==> src/rtl/dsadc_pkg.sv <==
// Shared types and seven-segment encoding for the dual-slope ADC controller.
package dsadc_pkg;

    typedef enum logic [2:0] {
        ST_IDLE,
        ST_ZERO,
        ST_INTEG,
        ST_DEINT,
        ST_LATCH
    } state_e;

    // Common-cathode glyphs, segment a in bit 6 down to g in bit 0.
    localparam logic [6:0] SEG_0   = 7'b1111110;
    localparam logic [6:0] SEG_1   = 7'b0110000;
    localparam logic [6:0] SEG_2   = 7'b1101101;
    localparam logic [6:0] SEG_3   = 7'b1111001;
    localparam logic [6:0] SEG_4   = 7'b0110011;
    localparam logic [6:0] SEG_5   = 7'b1011011;
    localparam logic [6:0] SEG_6   = 7'b1011111;
    localparam logic [6:0] SEG_7   = 7'b1110000;
    localparam logic [6:0] SEG_8   = 7'b1111111;
    localparam logic [6:0] SEG_9   = 7'b1111011;
    localparam logic [6:0] SEG_ERR = 7'b1001111;

    function automatic logic [6:0] bcd_to_seg(logic [3:0] digit);
        case (digit)
            4'd0:    return SEG_0;
            4'd1:    return SEG_1;
            4'd2:    return SEG_2;
            4'd3:    return SEG_3;
            4'd4:    return SEG_4;
            4'd5:    return SEG_5;
            4'd6:    return SEG_6;
            4'd7:    return SEG_7;
            4'd8:    return SEG_8;
            4'd9:    return SEG_9;
            default: return SEG_ERR;
        endcase
    endfunction

endpackage

==> src/rtl/bcd_counter.sv <==
// Cascaded decimal counter: each digit wraps 9->0 and carries into the next
// when it and every lower digit hold 9.
module bcd_counter #(
    parameter int DIGITS = 3
) (
    input  logic                  clk,
    input  logic                  rst_s,
    input  logic                  clr,
    input  logic                  enb,
    output logic [4*DIGITS-1:0]   q,
    output logic                  all_nines
);

    logic [4*DIGITS-1:0] q_d;
    logic                ripple;

    always_comb begin
        // NOTE: every variable gets a default first so no path leaves it unassigned (no latch).
        q_d       = q;
        ripple    = enb;
        all_nines = 1'b1;
        for (int i = 0; i < DIGITS; i++) begin
            if (ripple) begin
                q_d[4*i +: 4] = (q[4*i +: 4] == 4'd9) ? 4'd0 : q[4*i +: 4] + 4'd1;
            end
            ripple    = ripple && (q[4*i +: 4] == 4'd9);
            all_nines = all_nines && (q[4*i +: 4] == 4'd9);
        end
        if (clr) begin
            q_d = '0;
        end
    end

    always_ff @(posedge clk or posedge rst_s) begin
        if (rst_s) begin
            q <= '0;
        end else begin
            q <= q_d;
        end
    end

endmodule

==> src/rtl/dual_slope_ctrl.sv <==
// Dual-slope ADC sequencer: auto-zero, integrate, de-integrate, latch, with
// registered switch drives, overflow flag and seven-segment result decode.
module dual_slope_ctrl
    import dsadc_pkg::*;
#(
    parameter int DIGITS = 3,
    parameter int T_ZERO = 4
) (
    input  logic                  clk,
    input  logic                  rst_s,
    input  logic                  start,
    input  logic                  cont,
    input  logic                  vint_z,
    output logic                  ch_vm,
    output logic                  ch_vr,
    output logic                  ch_zr,
    output logic                  busy,
    output logic                  done,
    output logic                  ovf,
    output logic [4*DIGITS-1:0]   bcd,
    output logic [7*DIGITS-1:0]   seg
);

    localparam int ZW = (T_ZERO > 1) ? $clog2(T_ZERO) : 1;

    state_e              state_q, state_d;
    logic [ZW-1:0]       zcnt_q, zcnt_d;
    logic [4*DIGITS-1:0] count;
    logic                all_nines;
    logic                ch_vm_q, ch_vr_q, ch_zr_q, busy_q, done_q, ovf_q;
    logic [4*DIGITS-1:0] bcd_q;
    logic                latch_now;

    bcd_counter #(.DIGITS(DIGITS)) u_counter (
        .clk       (clk),
        .rst_s     (rst_s),
        .clr       (state_q == ST_ZERO),
        .enb       ((state_q == ST_INTEG) || (state_q == ST_DEINT)),
        .q         (count),
        .all_nines (all_nines)
    );

    always_comb begin
        state_d = state_q;
        zcnt_d  = (state_q == ST_ZERO) ? zcnt_q + ZW'(1) : '0;
        case (state_q)
            ST_IDLE:  if (start) state_d = ST_ZERO;
            ST_ZERO:  if (zcnt_q == ZW'(T_ZERO - 1)) state_d = ST_INTEG;
            ST_INTEG: if (all_nines) state_d = ST_DEINT;
            ST_DEINT: if (vint_z || all_nines) state_d = ST_LATCH;
            ST_LATCH: state_d = cont ? ST_ZERO : ST_IDLE;
            default:  state_d = ST_IDLE;
        endcase
    end

    // At overflow the counter already holds all nines, so the count is the result either way.
    assign latch_now = (state_q == ST_DEINT) && (state_d == ST_LATCH);

    // Switches and handshakes decode the next state so they line up with the state register.
    always_ff @(posedge clk or posedge rst_s) begin
        if (rst_s) begin
            state_q <= ST_IDLE;
            zcnt_q  <= '0;
            ch_vm_q <= 1'b0;
            ch_vr_q <= 1'b0;
            ch_zr_q <= 1'b0;
            busy_q  <= 1'b0;
            done_q  <= 1'b0;
            ovf_q   <= 1'b0;
            bcd_q   <= '0;
        end else begin
            state_q <= state_d;
            zcnt_q  <= zcnt_d;
            ch_vm_q <= (state_d == ST_INTEG);
            ch_vr_q <= (state_d == ST_DEINT);
            ch_zr_q <= (state_d == ST_ZERO);
            busy_q  <= (state_d != ST_IDLE);
            done_q  <= (state_d == ST_LATCH);
            if (latch_now) begin
                bcd_q <= count;
                ovf_q <= ~vint_z;
            end
        end
    end

    assign ch_vm = ch_vm_q;
    assign ch_vr = ch_vr_q;
    assign ch_zr = ch_zr_q;
    assign busy  = busy_q;
    assign done  = done_q;
    assign ovf   = ovf_q;
    assign bcd   = bcd_q;

    for (genvar i = 0; i < DIGITS; i++) begin : g_seg
        assign seg[7*i +: 7] = bcd_to_seg(bcd_q[4*i +: 4]);
    end

endmodule

==> config.mk <==
export PLATFORM = asap7
export DESIGN_NAME = dual_slope_ctrl
export DESIGN_NICKNAME = d
export VERILOG_FILES = /design/src/rtl/dsadc_pkg.sv /design/src/rtl/bcd_counter.sv /design/src/rtl/dual_slope_ctrl.sv
export SDC_FILE = /design/constraint.sdc
export NUM_CORES = 1
export LEC_CHECK = 0
export BUFFER_PORTS_ARGS = -buffer_cell BUFx4_ASAP7_75t_R
export CAP_MARGIN = 10
export CORE_AREA = 1 1 10.7 8.5
export CORNER = BC
export CTS_CLUSTER_DIAMETER = 30
export DETAILED_ROUTE_END_ITERATION = 7
export DIE_AREA = 0 0 11.7 9.5
export PLACE_DENSITY = 0.71
export SYNTH_ARGS = -nofsm -noshare
export SYNTH_HDL_FRONTEND = slang
export SYNTH_HIERARCHICAL = 1
export SYNTH_MINIMUM_KEEP_SIZE = 0
export SYNTH_SLANG_ARGS = --single-unit
export TNS_END_PERCENT = 10
==> constraint.sdc <==
# times in ps, capacitances in fF
create_clock -name clk -period 410 [get_ports clk]
set_input_delay 41 -clock clk [delete_from_list [all_inputs] [get_ports clk]]
set_output_delay 41 -clock clk [all_outputs]
set_load 2 [all_outputs]
==> impl_metrics.json, run 1 <==
{
  "static-leakage-power_nw": 21.5,
  "critical_path.endpoint_type": "register",
  "synth.top_cells.by_count": "INVx1 (36), DFFASRHQNx1 (34), AO21x1 (21)",
  "seq_area_frac_synth_pct": 40.3,
  "slew-limit-headroom_pct": 57.5,
  "hold_end": "ovf$_DFFE_PP0P_",
  "vias": 2288,
  "grt_pass1_wl_microns": 914,
  "grt_util_all_layers_pct": 6.32,
  "count_of_endpoints_failing_hold_in_the_final_timing_report": 0,
  "synth-async-reset-ratio_pct": 100,
  "core_area_sq_um": 70.5,
  "layout.filler_cells": 409,
  "post_synth.cell_area_avg_sq_um": 0.131,
  "required_ps": 435,
  "final.setup.tns_ps": 0,
  "detail_route.iter0.violations": 61,
  "post_layout_nonfiller_instances": 368,
  "finish.net_count": 318,
  "slowest_stage_cell_cp": "DFFASRHQNx1",
  "via_count_of_the_first_global_routing_pass": 2031,
  "die_w_microns": 11.7,
  "wirelength_microns": 556,
  "maximum_number_of_pins_on_one_net_before_global_route_repair": 23,
  "crit_arrival_ps": 310,
  "globalRoute.totalOverflow": 0,
  "fp.dieArea_sq_um": 111,
  "pwr_density_cell_mw_per_mm2": 21000,
  "clock_path_buffers": 2,
  "finalMaxSlewViolations": 0,
  "worstSetupPathDepth": 7,
  "synth_seq_cells": 34,
  "achievable-frequency_ghz": 3.51,
  "worst_ir_drop_vdd_v": 0.00592,
  "initial_core_util_pct": 45.4,
  "cts-hold-fix-buffers": 0,
  "number_of_max_capacitance_violations_reported": 0,
  "synthMostInstantiatedCell": "INVx1",
  "post_cts.resized_instances": 0,
  "rr_startpoint": "u_counter/q[4]$_DFFE_PP0P_",
  "clk_transition_reported_paths_ps": 23,
  "routabilityCongestion": 0.557,
  "drt-pass1-iter-count": 2,
  "tritoncts.num_buffers": 5,
  "worst_pin_slew_ps": 136,
  "worst_skew_pair.late_latency_ps": 39,
  "final_design_area_no_fill_sq_um": 39.0,
  "number_of_cells_on_the_worst_hold_path": 2,
  "dp_area_sq_um": 38.1,
  "synth_area_sq_um": 32.0,
  "clock_tree_from_tritoncts": "done",
  "drt_drc_violations_left": 0,
  "placementRows": 27,
  "crit_path_max_fanout": 13,
  "final-setup-viol-count": 0,
  "detail-route-antenna-nets": 0,
  "skew_ps": 4.79,
  "wire_per_inst_microns": 1.51,
  "drive_above_1_share_pct": 38.5,
  "detail_route.vias_per_cell": 6.22,
  "antenna_cells_inserted": 0,
  "synthToLayoutAreaGrowth_pct": 22.0,
  "cts.repair_timing.setup_buffer_count": 0,
  "min_period_over_period_pct": 69.6,
  "htree_num_levels": 2,
  "cp_num_buf_inv": 2,
  "port_buffers": 43,
  "hp-class": "primary input to register",
  "netlist-cell-type-count": 34,
  "status": "finished clean",
  "r2r.worst_path.cells": 7,
  "yosys.area.top_type_share_pct": 40.3,
  "reg2reg_slack_ps": 125,
  "layout_min_cycle_time_ps": 285,
  "synth.yosys.warnings": 33,
  "detailedPlacementHpwl_microns": 449,
  "clock-root-buffer": "BUFx2",
  "place_inst": 360,
  "holdCritStartpoint": "vint_z",
  "dieHeight_microns": 9.50,
  "synth_cells": 244,
  "max_stage_delay_ps": 61,
  "synth_ff_type": "DFFASRHQNx1",
  "startpoint_type": "register",
  "cp_top_family": "simple AND/OR/NAND/NOR gates",
  "io_pins": 44,
  "synth_largest_area_cell": "DFFASRHQNx1",
  "rsz_0062_raised_after_global_routing": "false",
  "synth.top_cells.by_area": "DFFASRHQNx1 (40%), AO21x1 (5.7%), OA21x2 (5.1%)",
  "crit_chain": "INVx1 -> AND4x1 -> AND5x1 -> NOR2x1 -> OR4x1 -> INVx2 -> OA21x2",
  "rr_endpoint": "bcd[8]$_DFFE_PP0P_",
  "cts_num_sinks": 34,
  "worstSetupPathType": "register to register"
}
==> per-layer routing <==
| metal | wire, microns | vias to the layer above | global-route usage (%) | share of wire (%) |
|---|---|---|---|---|
| M4 | 50 | 28 | 1.81 | 9.0 |
| M6 | 0 | 0 | 0 | 0 |
| M1 | - | 896 | - | - |
| M5 | 20 | 0 | 2.12 | 3.6 |
| M2 | 236 | 1240 | 15.9 | 42 |
| M3 | 249 | 124 | 11.2 | 45 |
| M7 | 0 | - | 0 | 0 |
==> placed cells by master (no fill, tap or decap), types with 4 or more instances in the layout <==
cell and n:
NOR2x1 5, DFFASRHQNx1 34, AND2x2 17, NAND2x1 13
TIEHIx1 34, XNOR2x2 10, OR5x1 4, OA21x2 16
OR2x2 13, OAI21x1 7, BUFx2 5, OR3x1 14
INVx2 4, AOI21x1 4, BUFx4 43, AND3x1 8
AO21x1 21, INVx1 36
==> worst max-delay path by stage <==
stage | start | to | slack [ps]
2_1_floorplan | u_counter/q[4]$_DFFE_PP0P_ | bcd[7]$_DFFE_PP0P_ | 165
3_3_place_gp | u_counter/q[4]$_DFFE_PP0P_ | bcd[11]$_DFFE_PP0P_ | 137
3_5_place_dp | u_counter/q[4]$_DFFE_PP0P_ | bcd[4]$_DFFE_PP0P_ | 130
4_1_cts | u_counter/q[4]$_DFFE_PP0P_ | bcd[4]$_DFFE_PP0P_ | 125
5_1_grt | u_counter/q[4]$_DFFE_PP0P_ | bcd[8]$_DFFE_PP0P_ | 115
6_report | u_counter/q[4]$_DFFE_PP0P_ | bcd[8]$_DFFE_PP0P_ | 125
==> metrics by stage <==
stage | hold WS [ps] | utilization [%] | worst slack, ps | power (mW)
3_3_place_gp | 46.5 | 54.1 | 137 | 0.732
3_5_place_dp | 46.3 | 54.1 | 130 | 0.734
6_report | 13.3 | 55.4 | 125 | 0.820
5_1_grt | 11.8 | 55.4 | 115 | 0.852
2_1_floorplan | 36.2 | - | 165 | 0.581
4_1_cts | 11.8 | 55.4 | 125 | 0.826
==> sequential cells by signal, summed over array words and instances (netlist names), 2 cells and up <==
register     count
zcnt_q           2
state_q          2
u_counter/q     12
bcd             12
==> cells by family (layout without fill, tap and decap cells) <==
family                   count (synthesis)  count (layout)  synth area share, %
AND/OR/NAND/NOR                         83              83                 24.3
AO/OA/AOI/OAI                           57              57                 18.7
buffers and inverters                   55              93                 10.0
flip-flops                              34              34                 40.3
XOR/XNOR                                11              11                 5.56
adder cells (fa/ha/maj)                  2               2                0.820
other                                    2              34                0.273
==> area by class of cell <==
class	count	area [sq um]	share of cell area, %
Multi-Input combinational cell	153	15.8	40.5
Tap cell	54	1.57	4.04
Timing Repair Buffer	43	4.39	11.2
Clock buffer	7	0.831	2.13
Tie cell	34	1.49	3.81
Inverter	42	1.97	5.04
Clock inverter	1	0.0729	0.187
Sequential cell	34	12.9	33.0
==> worst reg2reg max path: cells and delay by family, from the launching register on <==
kind | cells | stage delay, ps
AND/OR/NAND/NOR | 4 | 135
flip-flops | 1 | 61
buffers and inverters | 2 | 54
AO/OA/AOI/OAI | 1 | 24
==> power breakdown <==
group | switching, mW | internal [mW]
Combinational | 0.226 | 0.289
Clock | 0.0431 | 0.0505
Sequential | 0.0573 | 0.155
Total | 0.326 | 0.494
(Power assumes the default switching activity.)
==> run 2: changes to the inputs <==
Clock period 410 ps to 280 ps, I/O delays scaled along.
==> run 2 against run 1 <==
Compared with the run above:
- critical path depth up 1
- sequential power grew 47%
- largest power group unchanged
- clock power grew 40%
- largest cell class unchanged
- wire length up 4.3%
- highest routed layer unchanged
- clock-buffer cell count increased by 1
==> impl_metrics.json, run 2 (same netlist as run 1, synthesis figures left out) <==
{
  "clock_path_buffers": 2,
  "hp-class": "primary input to async pin",
  "commonest_non_fill_non_tap_cell_in_the_layout": "BUFx4",
  "detail-route-antenna-nets": 0,
  "wire_per_inst_microns": 1.55,
  "initial_core_util_pct": 45.4,
  "maximum_number_of_pins_on_one_net_before_global_route_repair": 23,
  "rsz_0062_raised_after_global_routing": "false",
  "placementRows": 27,
  "detail_route.vias_per_cell": 6.16,
  "routabilityCongestion": 0.547,
  "slowest_stage_cell_cp": "DFFASRHQNx1",
  "max_stage_delay_ps": 56,
  "cp_top_family": "simple AND/OR/NAND/NOR gates",
  "required_ps": 314,
  "clock-root-buffer": "BUFx2",
  "drive_above_1_share_pct": 39.7,
  "drt-pass1-iter-count": 3,
  "worst_pin_slew_ps": 140,
  "critical_path.endpoint_type": "register",
  "tritoncts.num_buffers": 5,
  "htree_num_levels": 2,
  "final.setup.tns_ps": 0,
  "timing.final.ws_setup_ps": 27.6,
  "place_inst": 365,
  "port_buffers": 43,
  "vias": 2302,
  "place_worst_setup_slack_ps": 33.9,
  "io_pins": 44,
  "post_layout_nonfiller_instances": 374,
  "min_period_over_period_pct": 90.1,
  "startpoint_type": "register",
  "clk_transition_reported_paths_ps": 23,
  "most-common-layout-cells": "BUFx4 (43), INVx1 (36), DFFASRHQNx1 (34), TIEHIx1 (34), AO21x1 (21)",
  "cp_num_buf_inv": 2,
  "grt_util_all_layers_pct": 6.61,
  "detailedPlacementHpwl_microns": 461,
  "grt_pass1_wl_microns": 948,
  "crit_chain": "INVx1 -> AND4x1 -> AND5x1 -> NOR2x1 -> OR4x1 -> BUFx3 -> OR2x2 -> OA21x2",
  "count_of_endpoints_failing_hold_in_the_final_timing_report": 0,
  "via_count_of_the_first_global_routing_pass": 2033,
  "static-leakage-power_nw": 22.1,
  "layout_min_cycle_time_ps": 252,
  "slew-limit-headroom_pct": 56.3,
  "worst_ir_drop_vdd_v": 0.00936,
  "finalMaxSlewViolations": 0,
  "number_of_max_capacitance_violations_reported": 0,
  "globalRoute.totalOverflow": 0,
  "worst_skew_pair.late_latency_ps": 38,
  "drt_drc_violations_left": 0,
  "fin_total_pwr_mw": 1.21,
  "skew_ps": 2.97,
  "wirelength_microns": 580,
  "antenna_cells_inserted": 0,
  "final-setup-viol-count": 0,
  "fp.dieArea_sq_um": 111,
  "clock_tree_from_tritoncts": "done",
  "crit_arrival_ps": 286,
  "achievable-frequency_ghz": 3.96,
  "finish.net_count": 324,
  "pwr_density_cell_mw_per_mm2": 30700,
  "dieHeight_microns": 9.50,
  "detail_route.iter0.violations": 81,
  "status": "finished clean",
  "core_area_sq_um": 70.5,
  "crit_path_max_fanout": 12,
  "cts_num_sinks": 34,
  "synthToLayoutAreaGrowth_pct": 23.5,
  "die_w_microns": 11.7,
  "worstSetupPathType": "register to register"
}
## run 2: area by class of cell
type | instances | area (sq um)
multi-input combinational | 153 | 15.8
tie | 34 | 1.49
timing repair buffer | 49 | 4.90
clock buffer | 8 | 0.889
inverter | 42 | 1.97
sequential | 34 | 12.9
tap | 54 | 1.57
fill | 398 | 31.0
## run 2: timing repair
action                    CTS  global route
hold buffers                1             0
setup buffers               0             0
resized for setup           0             0
hold endpoints to repair    1             0
## run 2: power by group
part / switching (mW) / internal, mW
clock: 0.0596 / 0.0719
combinational: 0.337 / 0.432
sequential: 0.0843 / 0.226
## run 2: worst register-to-register path: stages, from the launching register on
cell and delay [ps]:
DFFASRHQNx1 56, INVx1 22, AND4x1 29, AND5x1 38, NOR2x1 16, OR4x1 33
BUFx3 22, OR2x2 21, OA21x2 12
## run 2: worst paths after layout
path                                            start                          to  slack [ps]  cells past startpoint
setup / recovery           u_counter/q[0]$_DFFE_PP0P_          bcd[9]$_DFFE_PP0P_          28                      8
hold / removal                                  rst_s  u_counter/q[6]$_DFFE_PP0P_           9                      2
setup reg to reg           u_counter/q[0]$_DFFE_PP0P_          bcd[9]$_DFFE_PP0P_          28                      8
hold reg to reg                       ovf$_DFFE_PP0P_             ovf$_DFFE_PP0P_          46                      3
max in group asynchronous                       rst_s             ovf$_DFFE_PP0P_         228                      2
min in group clk                               vint_z             ovf$_DFFE_PP0P_          12                      3
## run 2: layer usage
| layer | routed length, microns | track usage [%] |
|---|---|---|
| M2 | 249 | 16.9 |
| M3 | 256 | 11.5 |
| M4 | 55 | 1.95 |
| M5 | 18 | 2.12 |
| M6 | 0 | 0 |
| M7 | 0 | 0 |
## run 2: stage by stage
step,cell area [sq um],hold WS (ps),util [%]
global placement,38.5,42.3,54.7
finish,39.5,9.45,56.1
floorplan,33.4,23.2,-
global route,39.5,8.37,56.1
CTS,39.5,9.00,56.1
detailed placement,38.5,42.3,54.7
==> run 3: changes to the inputs <==
Settings changed: PLACE_DENSITY 0.71 to 0.72.
==> run 3 against run 2 <==
Compared with the run above:
- first-iteration DRC count fell by 60%
- combinational power is essentially flat
- non-clock buffer count unchanged
- sequential power barely moved
- clock-buffer cell count is 1 lower
- clock power is 28% lower
- clock skew up 0.74 ps
- register-to-register slack hardly changed
- critical path depth did not move
- flip-flop and latch count did not move
- total power down 3.2%
==> impl_metrics.json, run 3 (same netlist as run 1, synthesis figures left out) <==
{
  "status": "finished clean",
  "core_area_sq_um": 70.5,
  "initial_core_util_pct": 45.4,
  "max_stage_delay_ps": 55,
  "via_count_of_the_first_global_routing_pass": 2095,
  "cts_num_sinks": 34,
  "port_buffers": 43,
  "reg2reg_slack_ps": 28,
  "antenna_cells_inserted": 0,
  "maximum_number_of_pins_on_one_net_before_global_route_repair": 23,
  "vias": 2303,
  "pwr_density_cell_mw_per_mm2": 29900,
  "required_ps": 314,
  "critical_path.endpoint_type": "register",
  "rsz_0062_raised_after_global_routing": "false",
  "io_pins": 44,
  "crit_chain": "INVx1 -> AND4x1 -> AND5x1 -> NOR2x1 -> OR4x1 -> BUFx3 -> OR2x2 -> OA21x2",
  "rr_endpoint": "bcd[5]$_DFFE_PP0P_",
  "detailedPlacementHpwl_microns": 475,
  "slew-limit-headroom_pct": 57.6,
  "clock-root-buffer": "BUFx2",
  "finish.utilization_pct": 55.6,
  "detail-route-antenna-nets": 0,
  "wl_m4_microns": 60,
  "worst_skew_pair.late_latency_ps": 38,
  "worst_ir_drop_vdd_v": 0.00866,
  "clk_transition_reported_paths_ps": 23,
  "cp_num_buf_inv": 2,
  "globalRoute.totalOverflow": 0,
  "detail_route.vias_per_cell": 6.16,
  "crit_path_max_fanout": 12,
  "route.layer.m2.wl_microns": 239,
  "wl_m3_microns": 268,
  "commonest_non_fill_non_tap_cell_in_the_layout": "BUFx4",
  "startpoint_type": "register",
  "hp-class": "primary input to async pin",
  "number_of_max_capacitance_violations_reported": 0,
  "wirelength_microns": 587,
  "slowest_stage_cell_cp": "DFFASRHQNx1",
  "clock_path_buffers": 2,
  "htree_num_levels": 2,
  "die_w_microns": 11.7,
  "r2r.worst_path.cells": 8,
  "finalMaxSlewViolations": 0,
  "dieHeight_microns": 9.50,
  "most-common-layout-cells": "BUFx4 (43), INVx1 (36), DFFASRHQNx1 (34), TIEHIx1 (34), AO21x1 (21)",
  "clock_tree_from_tritoncts": "done",
  "worstSetupPathType": "register to register",
  "drive_above_1_share_pct": 39.7,
  "achievable-frequency_ghz": 3.97,
  "crit_arrival_ps": 286,
  "drt_drc_violations_left": 0,
  "rr_startpoint": "u_counter/q[0]$_DFFE_PP0P_",
  "drt-pass1-iter-count": 3,
  "fp.dieArea_sq_um": 111,
  "routabilityCongestion": 0.541,
  "final-setup-viol-count": 0,
  "grt_pass1_wl_microns": 971,
  "wire_per_inst_microns": 1.57,
  "worst_pin_slew_ps": 136,
  "skew_ps": 3.71,
  "synthToLayoutAreaGrowth_pct": 22.6,
  "static-leakage-power_nw": 21.8,
  "count_of_endpoints_failing_hold_in_the_final_timing_report": 0,
  "post_cts.resized_instances": 0,
  "detail_route.iter0.violations": 32,
  "layout_min_cycle_time_ps": 252,
  "grt_util_all_layers_pct": 6.77,
  "tritoncts.num_buffers": 5,
  "min_period_over_period_pct": 90.0,
  "finish.net_count": 324,
  "final.setup.tns_ps": 0,
  "placementRows": 27,
  "cp_top_family": "simple AND/OR/NAND/NOR gates"
}
run 3: cell types whose count changed in the layout (fill, tap and decap cells not counted):
| cell | previous run | this run |
|---|---|---|
| BUFx2 | 6 | 8 |
| INVx3 | 1 | 2 |
| BUFx8 | 3 | 0 |
run 3: stage by stage:
step | cells | setup WS (ps) | power (mW) | hold WS [ps] | area [sq um]
after floorplan | 276 | 35.4 | 0.851 | 23.2 | 33.4
after global placement | 365 | 38.6 | 1.08 | 42.4 | 38.5
after detailed placement | 365 | 31.5 | 1.09 | 43.0 | 38.5
after CTS | 373 | 28.4 | 1.18 | 0.384 | 39.1
after global routing | 374 | 19.8 | 1.22 | 6.25 | 39.2
final | 374 | 28.1 | 1.17 | 7.86 | 39.2
run 3: cell type report:
cell class | count | area, sq um
tap | 54 | 1.57
clock buffer | 7 | 0.510
inverter | 42 | 1.97
fill | 403 | 31.3
clock inverter | 1 | 0.0729
timing repair buffer | 49 | 4.90
multi-input combinational | 153 | 15.8
sequential | 34 | 12.9
tie | 34 | 1.49
run 3: report_power, final:
part           switching, mW  internal [mW]
Clock                 0.0592         0.0350
Sequential            0.0850          0.226
Combinational          0.335          0.432
Total                  0.480          0.693
run 3: how the worst max path moves through the flow:
stage                               startpoint            endpoint  slack, ps  depth (start not counted)
finish              u_counter/q[0]$_DFFE_PP0P_  bcd[5]$_DFFE_PP0P_         28                          8
global route        u_counter/q[0]$_DFFE_PP0P_  bcd[5]$_DFFE_PP0P_         20                          8
CTS                 u_counter/q[0]$_DFFE_PP0P_  bcd[5]$_DFFE_PP0P_         28                          8
detailed placement  u_counter/q[0]$_DFFE_PP0P_  bcd[5]$_DFFE_PP0P_         31                          8
global placement    u_counter/q[0]$_DFFE_PP0P_  bcd[8]$_DFFE_PP0P_         39                          8
floorplan           u_counter/q[4]$_DFFE_PP0P_  bcd[7]$_DFFE_PP0P_         35                          8
run 3: layer usage:
layer | global-route usage, % | vias up | part of all wire, %
M5 | 2.39 | 0 | 3.2
M4 | 2.13 | 24 | 10
M3 | 12.3 | 123 | 46
M7 | 0 | - | 0
M6 | 0 | 0 | 0
M2 | 16.4 | 1250 | 41
M1 | - | 906 | -
run 3: repair_timing:
item	CTS	global route
setup buffers	0	0
hold endpoints to repair	0	1
setup endpoints to repair	0	0
hold buffers	0	1
